[src/rtl/clock_pkg.sv]
// Shared constants, types and helpers for the clock time-setting controller.
// Latency: n/a (package only).
// Backpressure: n/a (package only).
package clock_pkg;

  // Field widths
  localparam int HR_W = 5;
  localparam int MS_W = 6;

  // Field maxima, held at the wider width so one set of helpers serves all fields
  localparam logic [MS_W-1:0] HR_MAX  = 6'd23;
  localparam logic [MS_W-1:0] MIN_MAX = 6'd59;
  localparam logic [MS_W-1:0] SEC_MAX = 6'd59;

  // blink_mask bit positions
  localparam int BLINK_HR_BIT  = 2;
  localparam int BLINK_MIN_BIT = 1;
  localparam int BLINK_SEC_BIT = 0;

  // Edit FSM state; the encoding is also the external mode output
  typedef enum logic [1:0] {
    RUN     = 2'd0,
    SET_HR  = 2'd1,
    SET_MIN = 2'd2,
    SET_SEC = 2'd3
  } state_e;

  // One hh:mm:ss value
  typedef struct packed {
    logic [HR_W-1:0] hr;
    logic [MS_W-1:0] mins;
    logic [MS_W-1:0] secs;
  } time_t;

  // Out-of-range values saturate at the field maximum
  function automatic logic [MS_W-1:0] clamp_field(input logic [MS_W-1:0] v,
                                                  input logic [MS_W-1:0] mx);
    return (v > mx) ? mx : v;
  endfunction

  // Increment with wrap from max back to zero
  function automatic logic [MS_W-1:0] wrap_inc(input logic [MS_W-1:0] v,
                                               input logic [MS_W-1:0] mx);
    return (v >= mx) ? '0 : v + MS_W'(1);
  endfunction

  // Decrement with wrap from zero up to max
  function automatic logic [MS_W-1:0] wrap_dec(input logic [MS_W-1:0] v,
                                               input logic [MS_W-1:0] mx);
    return ((v == '0) || (v > mx)) ? mx : v - MS_W'(1);
  endfunction

  // Active field shows the blink phase; every other field stays lit
  function automatic logic [2:0] blink_for(input state_e st, input logic phase);
    logic [2:0] m;
    m = 3'b000;
    case (st)
      SET_HR:  m[BLINK_HR_BIT]  = phase;
      SET_MIN: m[BLINK_MIN_BIT] = phase;
      SET_SEC: m[BLINK_SEC_BIT] = phase;
      default: m = 3'b000;
    endcase
    return m;
  endfunction

endpackage

[src/rtl/btn_debounce.sv]
// Push-button conditioner: 2-FF synchronizer, stability counter, rising-edge pulse.
// Latency: 2 sync cycles + DEBOUNCE_CYCLES stable samples, then a 1-cycle btn_evt.
// Backpressure: none; btn_evt is a fire-and-forget pulse, one per debounced press.
// Ports: clk, reset (async active-low), btn_raw (async input), btn_evt (press pulse).
module btn_debounce #(
  parameter int DEBOUNCE_CYCLES = 1000000
) (
  input  logic clk,
  input  logic reset,
  input  logic btn_raw,
  output logic btn_evt
);

  localparam int CNT_W = (DEBOUNCE_CYCLES > 1) ? $clog2(DEBOUNCE_CYCLES) : 1;
  localparam logic [CNT_W-1:0] CNT_LAST = CNT_W'(DEBOUNCE_CYCLES - 1);

  logic [1:0]       sync_q,  sync_d;
  logic [CNT_W-1:0] cnt_q,   cnt_d;
  logic             level_q, level_d;
  logic             evt_q,   evt_d;

  // The counter only runs while the synchronized input disagrees with the
  // debounced level; a bounce back to the old level resets it, so any change
  // restarts the stability window.
  always_comb begin
    sync_d  = {sync_q[0], btn_raw};
    cnt_d   = cnt_q;
    level_d = level_q;
    evt_d   = 1'b0;
    if (sync_q[1] == level_q) begin
      cnt_d = '0;
    end else if (cnt_q == CNT_LAST) begin
      cnt_d   = '0;
      level_d = sync_q[1];
      evt_d   = sync_q[1];   // pulse only on the 0->1 transition
    end else begin
      cnt_d = cnt_q + CNT_W'(1);
    end
  end

  always_ff @(posedge clk or negedge reset) begin
    if (!reset) begin
      sync_q  <= '0;
      cnt_q   <= '0;
      level_q <= 1'b0;
      evt_q   <= 1'b0;
    end else begin
      sync_q  <= sync_d;
      cnt_q   <= cnt_d;
      level_q <= level_d;
      evt_q   <= evt_d;
    end
  end

  assign btn_evt = evt_q;

endmodule

[src/rtl/clock_set_ctrl.sv]
// Time-setting controller: debounced buttons drive an edit FSM that freezes,
// edits and reloads the hr/min/sec counter, plus a per-field blink mask.
// Latency: outputs update on the clk edge after a press event; load is a 1-cycle strobe.
// Backpressure: none; the counter must accept load whenever it is asserted.
// Ports: clk, reset (async active-low), tick_1hz (clock enable), btn_mode/inc/dec (raw),
//        cur_hr/min/sec (counter value) in; run_en, load, load_hr/min/sec, blink_mask, mode out.
module clock_set_ctrl
  import clock_pkg::*;
#(
  parameter int DEBOUNCE_CYCLES = 1000000,
  parameter int IDLE_TIMEOUT    = 30
) (
  input  logic            clk,
  input  logic            reset,
  input  logic            tick_1hz,
  input  logic            btn_mode,
  input  logic            btn_inc,
  input  logic            btn_dec,
  input  logic [HR_W-1:0] cur_hr,
  input  logic [MS_W-1:0] cur_min,
  input  logic [MS_W-1:0] cur_sec,
  output logic            run_en,
  output logic            load,
  output logic [HR_W-1:0] load_hr,
  output logic [MS_W-1:0] load_min,
  output logic [MS_W-1:0] load_sec,
  output logic [2:0]      blink_mask,
  output logic [1:0]      mode
);

  localparam int IDLE_W = $clog2(IDLE_TIMEOUT + 1);
  localparam logic [IDLE_W-1:0] IDLE_LAST = IDLE_W'(IDLE_TIMEOUT);

  logic mode_evt, inc_evt, dec_evt;

  btn_debounce #(.DEBOUNCE_CYCLES(DEBOUNCE_CYCLES)) u_db_mode (
    .clk     (clk),
    .reset   (reset),
    .btn_raw (btn_mode),
    .btn_evt (mode_evt)
  );

  btn_debounce #(.DEBOUNCE_CYCLES(DEBOUNCE_CYCLES)) u_db_inc (
    .clk     (clk),
    .reset   (reset),
    .btn_raw (btn_inc),
    .btn_evt (inc_evt)
  );

  btn_debounce #(.DEBOUNCE_CYCLES(DEBOUNCE_CYCLES)) u_db_dec (
    .clk     (clk),
    .reset   (reset),
    .btn_raw (btn_dec),
    .btn_evt (dec_evt)
  );

  state_e            state_q,    state_d;
  time_t             edit_q,     edit_d;
  time_t             load_val_q, load_val_d;
  logic              load_q,     load_d;
  logic              run_en_q,   run_en_d;
  logic              phase_q,    phase_d;
  logic [IDLE_W-1:0] idle_q,     idle_d;
  logic [2:0]        blink_q,    blink_d;

  logic              any_evt;
  logic              inc_only;
  logic              dec_only;
  logic [IDLE_W-1:0] idle_inc;

  always_comb begin
    state_d    = state_q;
    edit_d     = edit_q;
    load_val_d = load_val_q;
    load_d     = 1'b0;
    run_en_d   = run_en_q;
    phase_d    = phase_q;
    idle_d     = idle_q;

    any_evt  = mode_evt | inc_evt | dec_evt;
    // Opposing inc/dec in one cycle cancel each other out
    inc_only = inc_evt & ~dec_evt;
    dec_only = dec_evt & ~inc_evt;
    idle_inc = idle_q + IDLE_W'(1);

    if (state_q == RUN) begin
      run_en_d = 1'b1;
      phase_d  = 1'b0;
      idle_d   = '0;
      if (mode_evt) begin
        edit_d.hr   = HR_W'(clamp_field(MS_W'(cur_hr), HR_MAX));
        edit_d.mins = clamp_field(cur_min, MIN_MAX);
        edit_d.secs = clamp_field(cur_sec, SEC_MAX);
        state_d     = SET_HR;
        run_en_d    = 1'b0;
        phase_d     = 1'b1;   // field goes dark right away on entry
      end
    end else begin
      if (tick_1hz) begin
        phase_d = ~phase_q;
      end

      if (mode_evt) begin
        // mode outranks any inc/dec arriving in the same cycle
        idle_d  = '0;
        phase_d = 1'b1;
        case (state_q)
          SET_HR:  state_d = SET_MIN;
          SET_MIN: state_d = SET_SEC;
          default: begin
            state_d    = RUN;
            run_en_d   = 1'b1;
            load_d     = 1'b1;
            load_val_d = edit_q;
            phase_d    = 1'b0;
          end
        endcase
      end else if (any_evt) begin
        // A button event beats a coincident tick for the idle counter
        idle_d = '0;
        if (inc_only) begin
          case (state_q)
            SET_HR:  edit_d.hr   = HR_W'(wrap_inc(MS_W'(edit_q.hr), HR_MAX));
            SET_MIN: edit_d.mins = wrap_inc(edit_q.mins, MIN_MAX);
            default: edit_d.secs = wrap_inc(edit_q.secs, SEC_MAX);
          endcase
        end else if (dec_only) begin
          case (state_q)
            SET_HR:  edit_d.hr   = HR_W'(wrap_dec(MS_W'(edit_q.hr), HR_MAX));
            SET_MIN: edit_d.mins = wrap_dec(edit_q.mins, MIN_MAX);
            default: edit_d.secs = wrap_dec(edit_q.secs, SEC_MAX);
          endcase
        end
      end else if (tick_1hz) begin
        if (idle_inc == IDLE_LAST) begin
          // Abandon the edit; the counter resumes from where it was frozen
          state_d  = RUN;
          run_en_d = 1'b1;
          phase_d  = 1'b0;
          idle_d   = '0;
        end else begin
          idle_d = idle_inc;
        end
      end
    end

    blink_d = blink_for(state_d, phase_d);
  end

  always_ff @(posedge clk or negedge reset) begin
    if (!reset) begin
      state_q    <= RUN;
      edit_q     <= '0;
      load_val_q <= '0;
      load_q     <= 1'b0;
      run_en_q   <= 1'b1;
      phase_q    <= 1'b0;
      idle_q     <= '0;
      blink_q    <= 3'b000;
    end else begin
      state_q    <= state_d;
      edit_q     <= edit_d;
      load_val_q <= load_val_d;
      load_q     <= load_d;
      run_en_q   <= run_en_d;
      phase_q    <= phase_d;
      idle_q     <= idle_d;
      blink_q    <= blink_d;
    end
  end

  assign run_en     = run_en_q;
  assign load       = load_q;
  assign load_hr    = load_val_q.hr;
  assign load_min   = load_val_q.mins;
  assign load_sec   = load_val_q.secs;
  assign blink_mask = blink_q;
  assign mode       = state_q;

endmodule

[config.mk]
export PLATFORM = asap7
export DESIGN_NAME = clock_set_ctrl
export DESIGN_NICKNAME = d
export VERILOG_FILES = /design/src/rtl/clock_pkg.sv /design/src/rtl/btn_debounce.sv /design/src/rtl/clock_set_ctrl.sv
export SDC_FILE = /design/constraint.sdc
export NUM_CORES = 1
export LEC_CHECK = 0
export BUFFER_PORTS_ARGS = -buffer_cell BUFx2_ASAP7_75t_R
export CORE_ASPECT_RATIO = 1.1
export CORE_UTILIZATION = 63
export CORNER = BC
export CTS_BUF_LIST = BUFx4_ASAP7_75t_R BUFx8_ASAP7_75t_R
export DETAILED_ROUTE_END_ITERATION = 16
export PLACE_DENSITY_LB_ADDON = 0.3
export SYNTH_ARGS = -nofsm -noshare
export SYNTH_HDL_FRONTEND = slang
export SYNTH_HIERARCHICAL = 1
export SYNTH_MINIMUM_KEEP_SIZE = 0
export SYNTH_SLANG_ARGS = --single-unit
export TNS_END_PERCENT = 5
[constraint.sdc]
# times in ps, capacitances in fF
create_clock -name clk -period 210 [get_ports clk]
set_input_delay 42 -clock clk [delete_from_list [all_inputs] [get_ports clk]]
set_output_delay 42 -clock clk [all_outputs]
set_load 1 [all_outputs]
==> metrics.md, run 1 <==
| Metric | Value |
|---|---|
| Share of the synthesized area in the top cell type | `45.7%` |
| Share of final-layout standard cells stronger than drive strength 1 | `30.4%` |
| Post-synthesis instance area | `98.6 um^2` |
| Global router's overall resource usage | `11.0%` |
| Clock network latency to the later pin of the worst-skew pair | `62 ps` |
| Largest net degree at the start of global routing | `74` |
| DRC violations left | `0` |
| Synthesized instance count | `694` |
| Pre-antenna DRT Iters | `4` |
| Worst Setup Start Kind | `register` |
| Height of the chip | `15.1 um` |
| Most instantiated flip-flop cell in the synthesis netlist | `DFFASRHQNx1_ASAP7_75t_R` |
| Peak VDD IR | `0.00419 V` |
| Worst min-delay path class | `in2reg` |
| Area overhead of the layout relative to synthesis | `17.8%` |
| Leading post-synthesis cells by cell area | `DFFASRHQNx1_ASAP7_75t_R 46%, AND3x1_ASAP7_75t_R 4.9%, INVx1_ASAP7_75t_R 4.1%` |
| Core Footprint | `154 um^2` |
| Setup Fix Bufs, Post-CTS | `0` |
| Delay of the slowest critical-path stage | `64 ps` |
| Cell Count Post-Placement | `956` |
| Amount of wire on M4 after detailed routing | `185 um` |
| Yosys warnings | `35` |
| Final Instance Count excl. Fillers | `998` |
| Vias in the first global route | `6574` |
| Max-cap viol count | `0` |
| Overall routed net length | `1860 um` |
| Maximum achievable frequency | `4860 MHz` |
| Worst slew margin | `49.1%` |
| Average via count per standard cell | `7.17` |
| Most frequent cells in the layout | `119 x DFFASRHQNx1_ASAP7_75t_R, 119 x TIEHIx1_ASAP7_75t_R, 91 x INVx1_ASAP7_75t_R` |
| Critical path class | `reg2reg` |
| Top delay family on crit path | `simple AND/OR/NAND/NOR gates` |
| Final worst-path setup slack | `4.18 ps` |
| CTS root buffer | `BUFx4_ASAP7_75t_R` |
| Clock-pin slew on the worst setup and hold paths | `13 ps` |
| Die outline area | `211 um^2` |
| Row count | `48` |
| TritonCTS sink count | `119` |
| Seq/Total Area, Yosys | `45.7%` |
| Number of flip-flops and latches in the synthesized netlist | `119` |
| IO Port Bufs | `46` |
| Cell-by-cell listing of the critical path | `NOR2x1 > AND3x1 > OR2x2 > OA21x2 > AO22x1` |
| M3 WL | `1020 um` |
| Number of nets at the end of the flow | `912` |
| CTS H-Tree Depth | `4` |
| CTS Buf Count | `17` |
| Post-detail-place hpwl | `1370 um` |
| Wirelength per Cell | `1.86 um` |
| Async S/R FF share, synth | `100%` |
| Final estimated routing congestion in global placement | `0.560` |
| Time the worst path needs with I/O delays and setup | `206 ps` |
| Starting Density | `64.1%` |
| Post-synth top area cell | `DFFASRHQNx1_ASAP7_75t_R` |
| Post-route fraction of the period consumed by the critical path | `98.0%` |
| Yosys cell types | `39` |
| Critical path arrival | `249 ps` |
| Clock tree from TritonCTS | `built` |
| Post-route ant nets | `0` |
| Pwr per Cell Area | `12300 nW/um^2` |
| Result of the run | `finished, final reports clean` |
| Worst-margin pin slew | `163 ps` |
| DRC violation total after the first TritonRoute iteration | `215` |
| Finish-stage setup viols | `0` |
| Sum of buffers and inverters on the critical path | `0` |
| Global-route wire length before repair | `3050 um` |
| Highest net fanout along the worst path | `9` |
| Fin area | `116 um^2` |
| Post-placement cell area | `111 um^2` |
| Final Skew | `6.41 ps` |
| Leakage power | `62.2 nW` |
| Wire length on M2 | `621 um` |
| Average instance area after synthesis | `0.142 um^2` |
| Total number of vias | `7154` |
| Highest-delay cell along the critical path | `DFFASRHQNx1_ASAP7_75t_R` |
| Required time of the critical path | `253 ps` |
| Type of element capturing the critical path | `register` |
| Boundary pin count | `47` |
| Maximum root-to-sink buffer count | `2` |
| Hold Fails Final Rpt | `0` |
| Minimum setup slack after placement | `-4.96 ps` |
| Antenna diode count | `0` |
| Final number of max-transition violations | `0` |
| Overall overflow remaining after global route | `0` |
| Width of the chip | `13.9 um` |
| Setup repair after global routing missed its margin | `true` |
## worst reg2reg max path: stages (launching register included)
cell,delay [ps]
DFFASRHQNx1_ASAP7_75t_R,64
NOR2x1_ASAP7_75t_R,35
AND3x1_ASAP7_75t_R,34
OR2x2_ASAP7_75t_R,24
OA21x2_ASAP7_75t_R,17
AO22x1_ASAP7_75t_R,17
## per-layer routing
metal,up-vias,part of all wire [%],track usage [%]
M4,45,10,3.47
M6,0,0,0
M3,471,55,24.1
M5,0,1.7,2.45
M1,2683,-,-
M7,-,0,0
M2,3955,33,23.6
## cell usage after synthesis, types with 3 or more instances
cell type	instances
XOR2x2_ASAP7_75t_R	12
AO31x2_ASAP7_75t_R	6
OR5x1_ASAP7_75t_R	9
NAND2x1_ASAP7_75t_R	43
OR4x1_ASAP7_75t_R	29
OAI21x1_ASAP7_75t_R	22
AO32x1_ASAP7_75t_R	4
OR4x2_ASAP7_75t_R	6
TIEHIx1_ASAP7_75t_R	4
AO221x1_ASAP7_75t_R	7
XNOR2x2_ASAP7_75t_R	11
NOR2x1_ASAP7_75t_R	17
OAI22x1_ASAP7_75t_R	3
OR3x4_ASAP7_75t_R	5
AO22x1_ASAP7_75t_R	3
AND2x2_ASAP7_75t_R	15
NOR3x1_ASAP7_75t_R	7
OA21x2_ASAP7_75t_R	38
AND4x1_ASAP7_75t_R	13
OR2x2_ASAP7_75t_R	25
DFFASRHQNx1_ASAP7_75t_R	119
AOI21x1_ASAP7_75t_R	9
BUFx2_ASAP7_75t_R	33
INVx1_ASAP7_75t_R	92
OA211x2_ASAP7_75t_R	18
AO21x1_ASAP7_75t_R	36
AND3x1_ASAP7_75t_R	55
OR3x1_ASAP7_75t_R	40
## power by group
group | internal (W) | switching (W) | total [W]
combinational | 0.0000349 | 0.0000632 | 0.0000981
sequential | 0.000504 | 0.00000598 | 0.000510
clock | 0.000439 | 0.000384 | 0.000824
## sequential cells by signal (all words and copies together) (netlist names)
signal and flops:
u_db_mode/btn_evt 1, load 1, u_db_dec/level_q 1, u_db_inc/level_q 1, load_min 6, load_hr 5
u_db_inc/btn_evt 1, u_db_inc/cnt_q 20, u_db_dec/btn_evt 1, u_db_mode/sync_q 2, run_en 1, phase_q 1
u_db_mode/level_q 1, u_db_dec/sync_q 2, u_db_inc/sync_q 2, blink_mask 3, idle_q 5, u_db_dec/cnt_q 20
edit_q 17, load_sec 6, mode 2, u_db_mode/cnt_q 20
## layout make-up
type / count / area, um^2
clock inverters: 13 / 1.37
clock buffers: 19 / 3.25
tie cells: 119 / 5.21
flip-flops and latches: 119 / 45.1
fillers: 747 / 37.8
repair buffers: 96 / 7.64
well taps: 96 / 2.80
multi-input cells: 444 / 46.8
inverters: 92 / 4.04
## cells by family after synthesis
family | Yosys count | synth area share, %
buf+inv | 127 | 6.75
xor+xnor | 23 | 3.74
other cells | 4 | 0.177
simple gates | 270 | 25.9
flops | 119 | 45.7
compound gates | 151 | 17.7
## path summary, 6_finish.rpt
check,slack [ps],from,to,cells past startpoint
min reg2reg,32,u_db_mode/sync_q[0],u_db_mode/sync_q[1],1
min in group asynchronous,13,reset,idle_q[3],4
max reg2reg,4,mode[0],edit_q[4],5
max,4,mode[0],edit_q[4],5
max in group asynchronous,135,reset,u_db_dec/cnt_q[19],4
min,3,tick_1hz,idle_q[0],3
## through the flow
step	utilization [%]	total power (W)	setup TNS, ps	hold slack (ps)
2_1_floorplan	-	0.000576	0	16.2
3_3_place_gp	71.9	0.000614	0	31.2
3_5_place_dp	71.9	0.000615	-18.8	31.4
4_1_cts	75.4	0.00144	0	0.835
5_1_grt	75.5	0.00147	-0.212	0.651
6_report	75.5	0.00143	0	2.63
## repair_timing
action	CTS	global route
setup endpoints to repair	5	7
pin swaps	0	0
hold buffers	9	1
hold endpoints to repair	6	2
gates resized for setup	1	2
Power figures use the tool's default switching activity.
==> run 2, diff against run 1 <==
--- a/config.mk
+++ b/config.mk
@@ -7,7 +7,7 @@
 export LEC_CHECK = 0
 export BUFFER_PORTS_ARGS = -buffer_cell BUFx2_ASAP7_75t_R
 export CORE_ASPECT_RATIO = 1.1
-export CORE_UTILIZATION = 63
+export CORE_UTILIZATION = 55
 export CORNER = BC
 export CTS_BUF_LIST = BUFx4_ASAP7_75t_R BUFx8_ASAP7_75t_R
 export DETAILED_ROUTE_END_ITERATION = 16
==> metrics.md, run 2 (synthesis results as in run 1) <==
| Metric | Value |
|---|---|
| Setup repair after global routing missed its margin | `true (unchanged)` |
| Clock tree from TritonCTS | `built (unchanged)` |
| Final Instance Count excl. Fillers | `1000 (was 998)` |
| Type of element capturing the critical path | `register (unchanged)` |
| Post-placement cell area | `111 um^2 (about the same)` |
| Critical path arrival | `256 ps (was 249 ps)` |
| Pre-antenna DRT Iters | `4 (unchanged)` |
| Reg2reg setup slack | `5 ps (was 4 ps)` |
| CTS H-Tree Depth | `4 (unchanged)` |
| Final estimated routing congestion in global placement | `0.586 (was 0.560)` |
| Finish-stage setup viols | `0 (unchanged)` |
| Number of nets at the end of the flow | `908 (was 912)` |
| Worst-margin pin slew | `91.1 ps (was 163 ps)` |
| DRC violations left | `0 (unchanged)` |
| Minimum hold slack | `1.57 ps (was 2.63 ps)` |
| Final number of max-transition violations | `0 (unchanged)` |
| Minimum setup slack after placement | `-1.28 ps (was -4.96 ps)` |
| Boundary pin count | `47 (unchanged)` |
| M4 track demand over resource | `2.47% (was 3.47%)` |
| Leakage power | `61.7 nW (was 62.2 nW)` |
| Post-detail-place hpwl | `1370 um (about the same)` |
| Clock-pin slew on the worst setup and hold paths | `12 ps (was 13 ps)` |
| Area overhead of the layout relative to synthesis | `17.3% (was 17.8%)` |
| Maximum achievable frequency | `4890 MHz (was 4860 MHz)` |
| Max-cap viol count | `0 (unchanged)` |
| Most frequent cells in the layout | `119 x DFFASRHQNx1_ASAP7_75t_R, 119 x TIEHIx1_ASAP7_75t_R, 91 x INVx1_ASAP7_75t_R (unchanged)` |
| TritonCTS sink count | `119 (unchanged)` |
| Antenna diode count | `0 (unchanged)` |
| Worst setup startpoint | `u_db_inc/cnt_q[1] (was mode[0])` |
| Number of cells traversed by the worst register-to-register path | `4 (was 5)` |
| Peak VDD IR | `0.00572 V (was 0.00419 V)` |
| Worst slew margin | `71.5% (was 49.1%)` |
| Worst min-delay path class | `in2async (was in2reg)` |
| Pwr per Cell Area | `12000 nW/um^2 (was 12300 nW/um^2)` |
| Critical Path Sink | `u_db_inc/cnt_q[14] (was edit_q[4])` |
| Clock network latency to the later pin of the worst-skew pair | `57 ps (was 62 ps)` |
| Overall routed net length | `1830 um (was 1860 um)` |
| FF-to-FF Start | `u_db_inc/cnt_q[1] (was mode[0])` |
| Share of final-layout standard cells stronger than drive strength 1 | `30.0% (was 30.4%)` |
| Row count | `51 (was 48)` |
| CTS root buffer | `BUFx4_ASAP7_75t_R (unchanged)` |
| Maximum root-to-sink buffer count | `2 (unchanged)` |
| Largest net degree at the start of global routing | `59 (was 74)` |
| Amount of wire on M4 after detailed routing | `177 um (was 185 um)` |
| Worst Setup Start Kind | `register (unchanged)` |
| Post-route fraction of the period consumed by the critical path | `97.4% (was 98.0%)` |
| Destination of the worst register-to-register timing path | `u_db_inc/cnt_q[14] (was edit_q[4])` |
| IO Port Bufs | `46 (unchanged)` |
| M3 WL | `979 um (was 1020 um)` |
| M2 track utilization from global routing | `21.9% (was 23.6%)` |
| Global-route wire length before repair | `3020 um (was 3050 um)` |
| Die outline area | `237 um^2 (was 211 um^2)` |
| Wire length on M2 | `640 um (was 621 um)` |
| Vias in the first global route | `6420 (was 6574)` |
| M3 Track Usage GR | `20.2% (was 24.1%)` |
| Final Skew | `3.53 ps (was 6.41 ps)` |
| Overall overflow remaining after global route | `0 (unchanged)` |
| Width of the chip | `14.8 um (was 13.9 um)` |
| Result of the run | `finished, final reports clean (unchanged)` |
| Fin area | `116 um^2 (about the same)` |
| Most Used Layer, Global Route | `M2 (was M3)` |
| Wirelength per Cell | `1.83 um (was 1.86 um)` |
| Height of the chip | `16.0 um (was 15.1 um)` |
| Hold Fails Final Rpt | `0 (unchanged)` |
| Post-route ant nets | `0 (unchanged)` |
| CTS Buf Count | `17 (unchanged)` |
| Required time of the critical path | `261 ps (was 253 ps)` |
| Final worst-path setup slack | `5.39 ps (was 4.18 ps)` |
| Average via count per standard cell | `7.13 (was 7.17)` |
| Cell Count Post-Placement | `960 (was 956)` |
| DRC violation total after the first TritonRoute iteration | `182 (was 215)` |
| Time the worst path needs with I/O delays and setup | `205 ps (was 206 ps)` |
| Starting Density | `56.5% (was 64.1%)` |
| PnR Total Power | `0.00139 W (was 0.00143 W)` |
| Global router's overall resource usage | `9.61% (was 11.0%)` |
| Critical path class | `reg2reg (unchanged)` |
| Core Footprint | `175 um^2 (was 154 um^2)` |
| Regs by FF count | `u_db_dec/cnt_q (20), u_db_inc/cnt_q (20), u_db_mode/cnt_q (20) (unchanged)` |
| Total number of vias | `7131 (was 7154)` |
| Highest net fanout along the worst path | `8 (was 9)` |
==> run 2: cell types whose count changed in the layout (fill, tap and decap cells not counted), sizes merged <==
| cell | delta |
|---|---|
| INV | +1 |
| CKINVDC | -1 |
| BUF | -4 |
==> run 2: layout make-up <==
class / instances / area (um^2)
fill: 921 / 59.0
multi-input combinational: 444 / 46.8
sequential: 119 / 45.1
timing repair buffer: 92 / 7.39
tie: 119 / 5.21
inverter: 92 / 4.04
clock buffer: 19 / 3.25
tap: 102 / 2.97
clock inverter: 13 / 0.962
==> run 2: routing by layer <==
layer	up-vias	part of all wire, %
M1	2675	-
M2	3993	35
M3	427	54
M4	36	9.7
M5	0	1.7
M6	0	0
M7	-	0
==> run 2: critical path, stage by stage (launching register included) <==
cell and delay [ps]:
DFFASRHQNx1_ASAP7_75t_R 54, OR5x1_ASAP7_75t_R 43, OR5x1_ASAP7_75t_R 43, OA31x2_ASAP7_75t_R 28, OA211x2_ASAP7_75t_R 31
==> run 2: how the worst min path moves through the flow <==
stage                    endpoint  slack (ps)
2_1_floorplan              run_en          16
3_3_place_gp   u_db_dec/sync_q[1]          31
3_5_place_dp   u_db_dec/sync_q[1]          31
4_1_cts                 idle_q[0]           3
5_1_grt                 idle_q[0]           2
6_report              load_sec[4]           2
==> run 2: per-stage QoR <==
stage               util [%]  setup TNS [ps]
floorplan                  -               0
global placement        63.4               0
detailed placement      63.4           -4.13
CTS                     66.1               0
global route            66.2          -0.209
finish                  66.2               0
==> run 2: repair_timing <==
action,CTS,global route
setup buffers,0,1
pin swaps,1,1
hold endpoints to repair,4,0
gates resized for setup,1,1
hold buffers,7,0
setup endpoints to repair,6,4
==> run 2: where the power goes <==
part           total [W]  internal [W]  switching (W)
Sequential      0.000512      0.000504     0.00000726
Clock           0.000783      0.000428       0.000355
Combinational  0.0000946     0.0000332      0.0000614
==> run 3, diff against run 2 <==
--- a/config.mk
+++ b/config.mk
@@ -6,8 +6,10 @@
 export NUM_CORES = 1
 export LEC_CHECK = 0
 export BUFFER_PORTS_ARGS = -buffer_cell BUFx2_ASAP7_75t_R
+export CELL_PAD_IN_SITES_DETAIL_PLACEMENT = 0
+export CELL_PAD_IN_SITES_GLOBAL_PLACEMENT = 1
 export CORE_ASPECT_RATIO = 1.1
-export CORE_UTILIZATION = 55
+export CORE_UTILIZATION = 51
 export CORNER = BC
 export CTS_BUF_LIST = BUFx4_ASAP7_75t_R BUFx8_ASAP7_75t_R
 export DETAILED_ROUTE_END_ITERATION = 16
==> metrics.md, run 3 (synthesis results as in run 1) <==
| Metric | Value |
|---|---|
| Die outline area | `253 um^2 (was 237 um^2)` |
| Post-detail-place hpwl | `1410 um (was 1370 um)` |
| Max-cap viol count | `0 (unchanged)` |
| Overall overflow remaining after global route | `0 (unchanged)` |
| M4 track demand over resource | `2.60% (was 2.47%)` |
| DRC violation total after the first TritonRoute iteration | `213 (was 182)` |
| Top delay family on crit path | `simple AND/OR/NAND/NOR gates (unchanged)` |
| Required time of the critical path | `251 ps (was 261 ps)` |
| Sum of buffers and inverters on the critical path | `1 (was 0)` |
| Overall routed net length | `1870 um (was 1830 um)` |
| Clock tree from TritonCTS | `built (unchanged)` |
| Pwr per Cell Area | `12500 nW/um^2 (was 12000 nW/um^2)` |
| Finish-stage setup viols | `0 (unchanged)` |
| Wirelength per Cell | `1.85 um (was 1.83 um)` |
| Critical path arrival | `246 ps (was 256 ps)` |
| TritonCTS sink count | `119 (unchanged)` |
| Clock network latency to the later pin of the worst-skew pair | `59 ps (was 57 ps)` |
| M3 WL | `1020 um (was 979 um)` |
| Type of element capturing the critical path | `register (unchanged)` |
| Worst slew margin | `71.6% (was 71.5%)` |
| Global-route wire length before repair | `3070 um (was 3020 um)` |
| Minimum hold slack | `1.65 ps (was 1.57 ps)` |
| Area overhead of the layout relative to synthesis | `18.1% (was 17.3%)` |
| Critical path class | `reg2reg (unchanged)` |
| Highest net fanout along the worst path | `7 (was 8)` |
| Vias in the first global route | `6744 (was 6420)` |
| M3 Track Usage GR | `20.2% (about the same)` |
| Hold Fails Final Rpt | `0 (unchanged)` |
| Starting Density | `52.1% (was 56.5%)` |
| Global router's overall resource usage | `9.17% (was 9.61%)` |
| Peak VDD IR | `0.00603 V (was 0.00572 V)` |
| Number of nets at the end of the flow | `912 (was 908)` |
| DRC violations left | `0 (unchanged)` |
| Most frequent cells in the layout | `119 x DFFASRHQNx1_ASAP7_75t_R, 119 x TIEHIx1_ASAP7_75t_R, 92 x INVx1_ASAP7_75t_R (was 119 x DFFASRHQNx1_ASAP7_75t_R, 119 x TIEHIx1_ASAP7_75t_R, 91 x INVx1_ASAP7_75t_R)` |
| Share of final-layout standard cells stronger than drive strength 1 | `30.0% (about the same)` |
| Total negative setup slack | `0 ps (unchanged)` |
| Regs by FF count | `u_db_dec/cnt_q (20), u_db_inc/cnt_q (20), u_db_mode/cnt_q (20) (unchanged)` |
| Setup repair after global routing missed its margin | `false (was true)` |
| M2 track utilization from global routing | `19.5% (was 21.9%)` |
| Worst Setup Start Kind | `register (unchanged)` |
| Maximum achievable frequency | `4880 MHz (was 4890 MHz)` |
| CTS H-Tree Depth | `4 (unchanged)` |
| Worst-margin pin slew | `90.7 ps (was 91.1 ps)` |
| Post-route ant nets | `0 (unchanged)` |
| Core Footprint | `189 um^2 (was 175 um^2)` |
| Setup Fix Bufs, Post-CTS | `0 (unchanged)` |
| Final number of max-transition violations | `0 (unchanged)` |
| Final estimated routing congestion in global placement | `0.590 (was 0.586)` |
| Row count | `53 (was 51)` |
| Largest net degree at the start of global routing | `36 (was 59)` |
| Amount of wire on M4 after detailed routing | `151 um (was 177 um)` |
| Clock-pin slew on the worst setup and hold paths | `15 ps (was 12 ps)` |
| Total number of vias | `7074 (was 7131)` |
| Maximum root-to-sink buffer count | `2 (unchanged)` |
| Boundary pin count | `47 (unchanged)` |
| Pre-antenna DRT Iters | `4 (unchanged)` |
| Average via count per standard cell | `7.02 (was 7.13)` |
| Highest-delay cell along the critical path | `DFFASRHQNx1_ASAP7_75t_R (unchanged)` |
| Wire length on M2 | `664 um (was 640 um)` |
| CTS Buf Count | `17 (unchanged)` |
| Time the worst path needs with I/O delays and setup | `205 ps (about the same)` |
| Number of fill cells | `1016 (was 921)` |
| Most Used Layer, Global Route | `M3 (was M2)` |
| Antenna diode count | `0 (unchanged)` |
| Leakage power | `62.4 nW (was 61.7 nW)` |
| Result of the run | `finished, final reports clean (unchanged)` |
| Width of the chip | `15.3 um (was 14.8 um)` |
| IO Port Bufs | `46 (unchanged)` |
| Post-route fraction of the period consumed by the critical path | `97.6% (was 97.4%)` |
| Worst min-delay path class | `in2async (unchanged)` |
| Total area of multi-input combinational cells | `46.7 um^2 (was 46.8 um^2)` |
| Height of the chip | `16.6 um (was 16.0 um)` |
| CTS root buffer | `BUFx4_ASAP7_75t_R (unchanged)` |
| Register area | `45.1 um^2 (unchanged)` |
| Cell-by-cell listing of the critical path | `INVx1 > XOR2x2 > AND4x1 > NOR2x1 > AO21x1 > OAI22x1 (was OR5x1 > OR5x1 > OA31x2 > OA211x2)` |
| Delay of the slowest critical-path stage | `39 ps (was 54 ps)` |
| Final Skew | `4.66 ps (was 3.53 ps)` |
run 3: cell types whose count changed in the layout (fill, tap and decap cells not counted), sizes merged:
cell / before / now
INV: 105 / 102
BUF: 111 / 118
run 3: worst paths after layout:
path | start | to | slack, ps | depth (start not counted)
setup / recovery | u_db_dec/btn_evt | edit_q[8] | 5 | 6
hold / removal | reset | idle_q[4] | 2 | 2
setup reg to reg | u_db_dec/btn_evt | edit_q[8] | 5 | 6
hold reg to reg | u_db_dec/sync_q[0] | u_db_dec/sync_q[1] | 30 | 1
max in group asynchronous | reset | u_db_mode/cnt_q[19] | 139 | 3
min in group clk | btn_mode | u_db_mode/sync_q[0] | 6 | 3
run 3: metrics by stage:
step                      utilization [%]  worst slack (ps)  cell area [um^2]  std cells  power, W
after floorplan                         -              6.38               104        809  0.000576
after global placement               58.8              12.7               111        967  0.000616
after detailed placement             58.8              9.36               111        967  0.000617
after CTS                            61.5              9.39               116       1007   0.00146
after global routing                 61.5             0.127               117       1008   0.00149
final                                61.5              5.02               117       1008   0.00145
run 3: what timing repair did:
action | 4_1_cts | 5_1_grt
gates resized for setup | 0 | 0
hold buffers | 8 | 1
hold endpoints to repair | 33 | 1
run 3: power breakdown:
part           leakage [nW]  internal (W)   total, W  switching, W
Clock                  3.82      0.000480   0.000840      0.000360
Sequential             12.2      0.000504   0.000511    0.00000680
Combinational          46.4     0.0000366  0.0000997     0.0000630
run 3: final cells by class:
cell class	count	share of cell area (%)
clock inverter	10	0.726
tie	119	4.47
sequential	119	38.7
inverter	92	3.45
tap	106	2.65
timing repair buffer	96	6.73
clock buffer	22	3.18
multi-input combinational	444	40.1
run 3: layer usage:
| layer | vias up | part of all wire (%) |
|---|---|---|
| M1 | 2683 | - |
| M5 | 0 | 1.6 |
| M7 | - | 0 |
| M4 | 42 | 8.1 |
| M3 | 333 | 55 |
| M2 | 4016 | 36 |
| M6 | 0 | 0 |
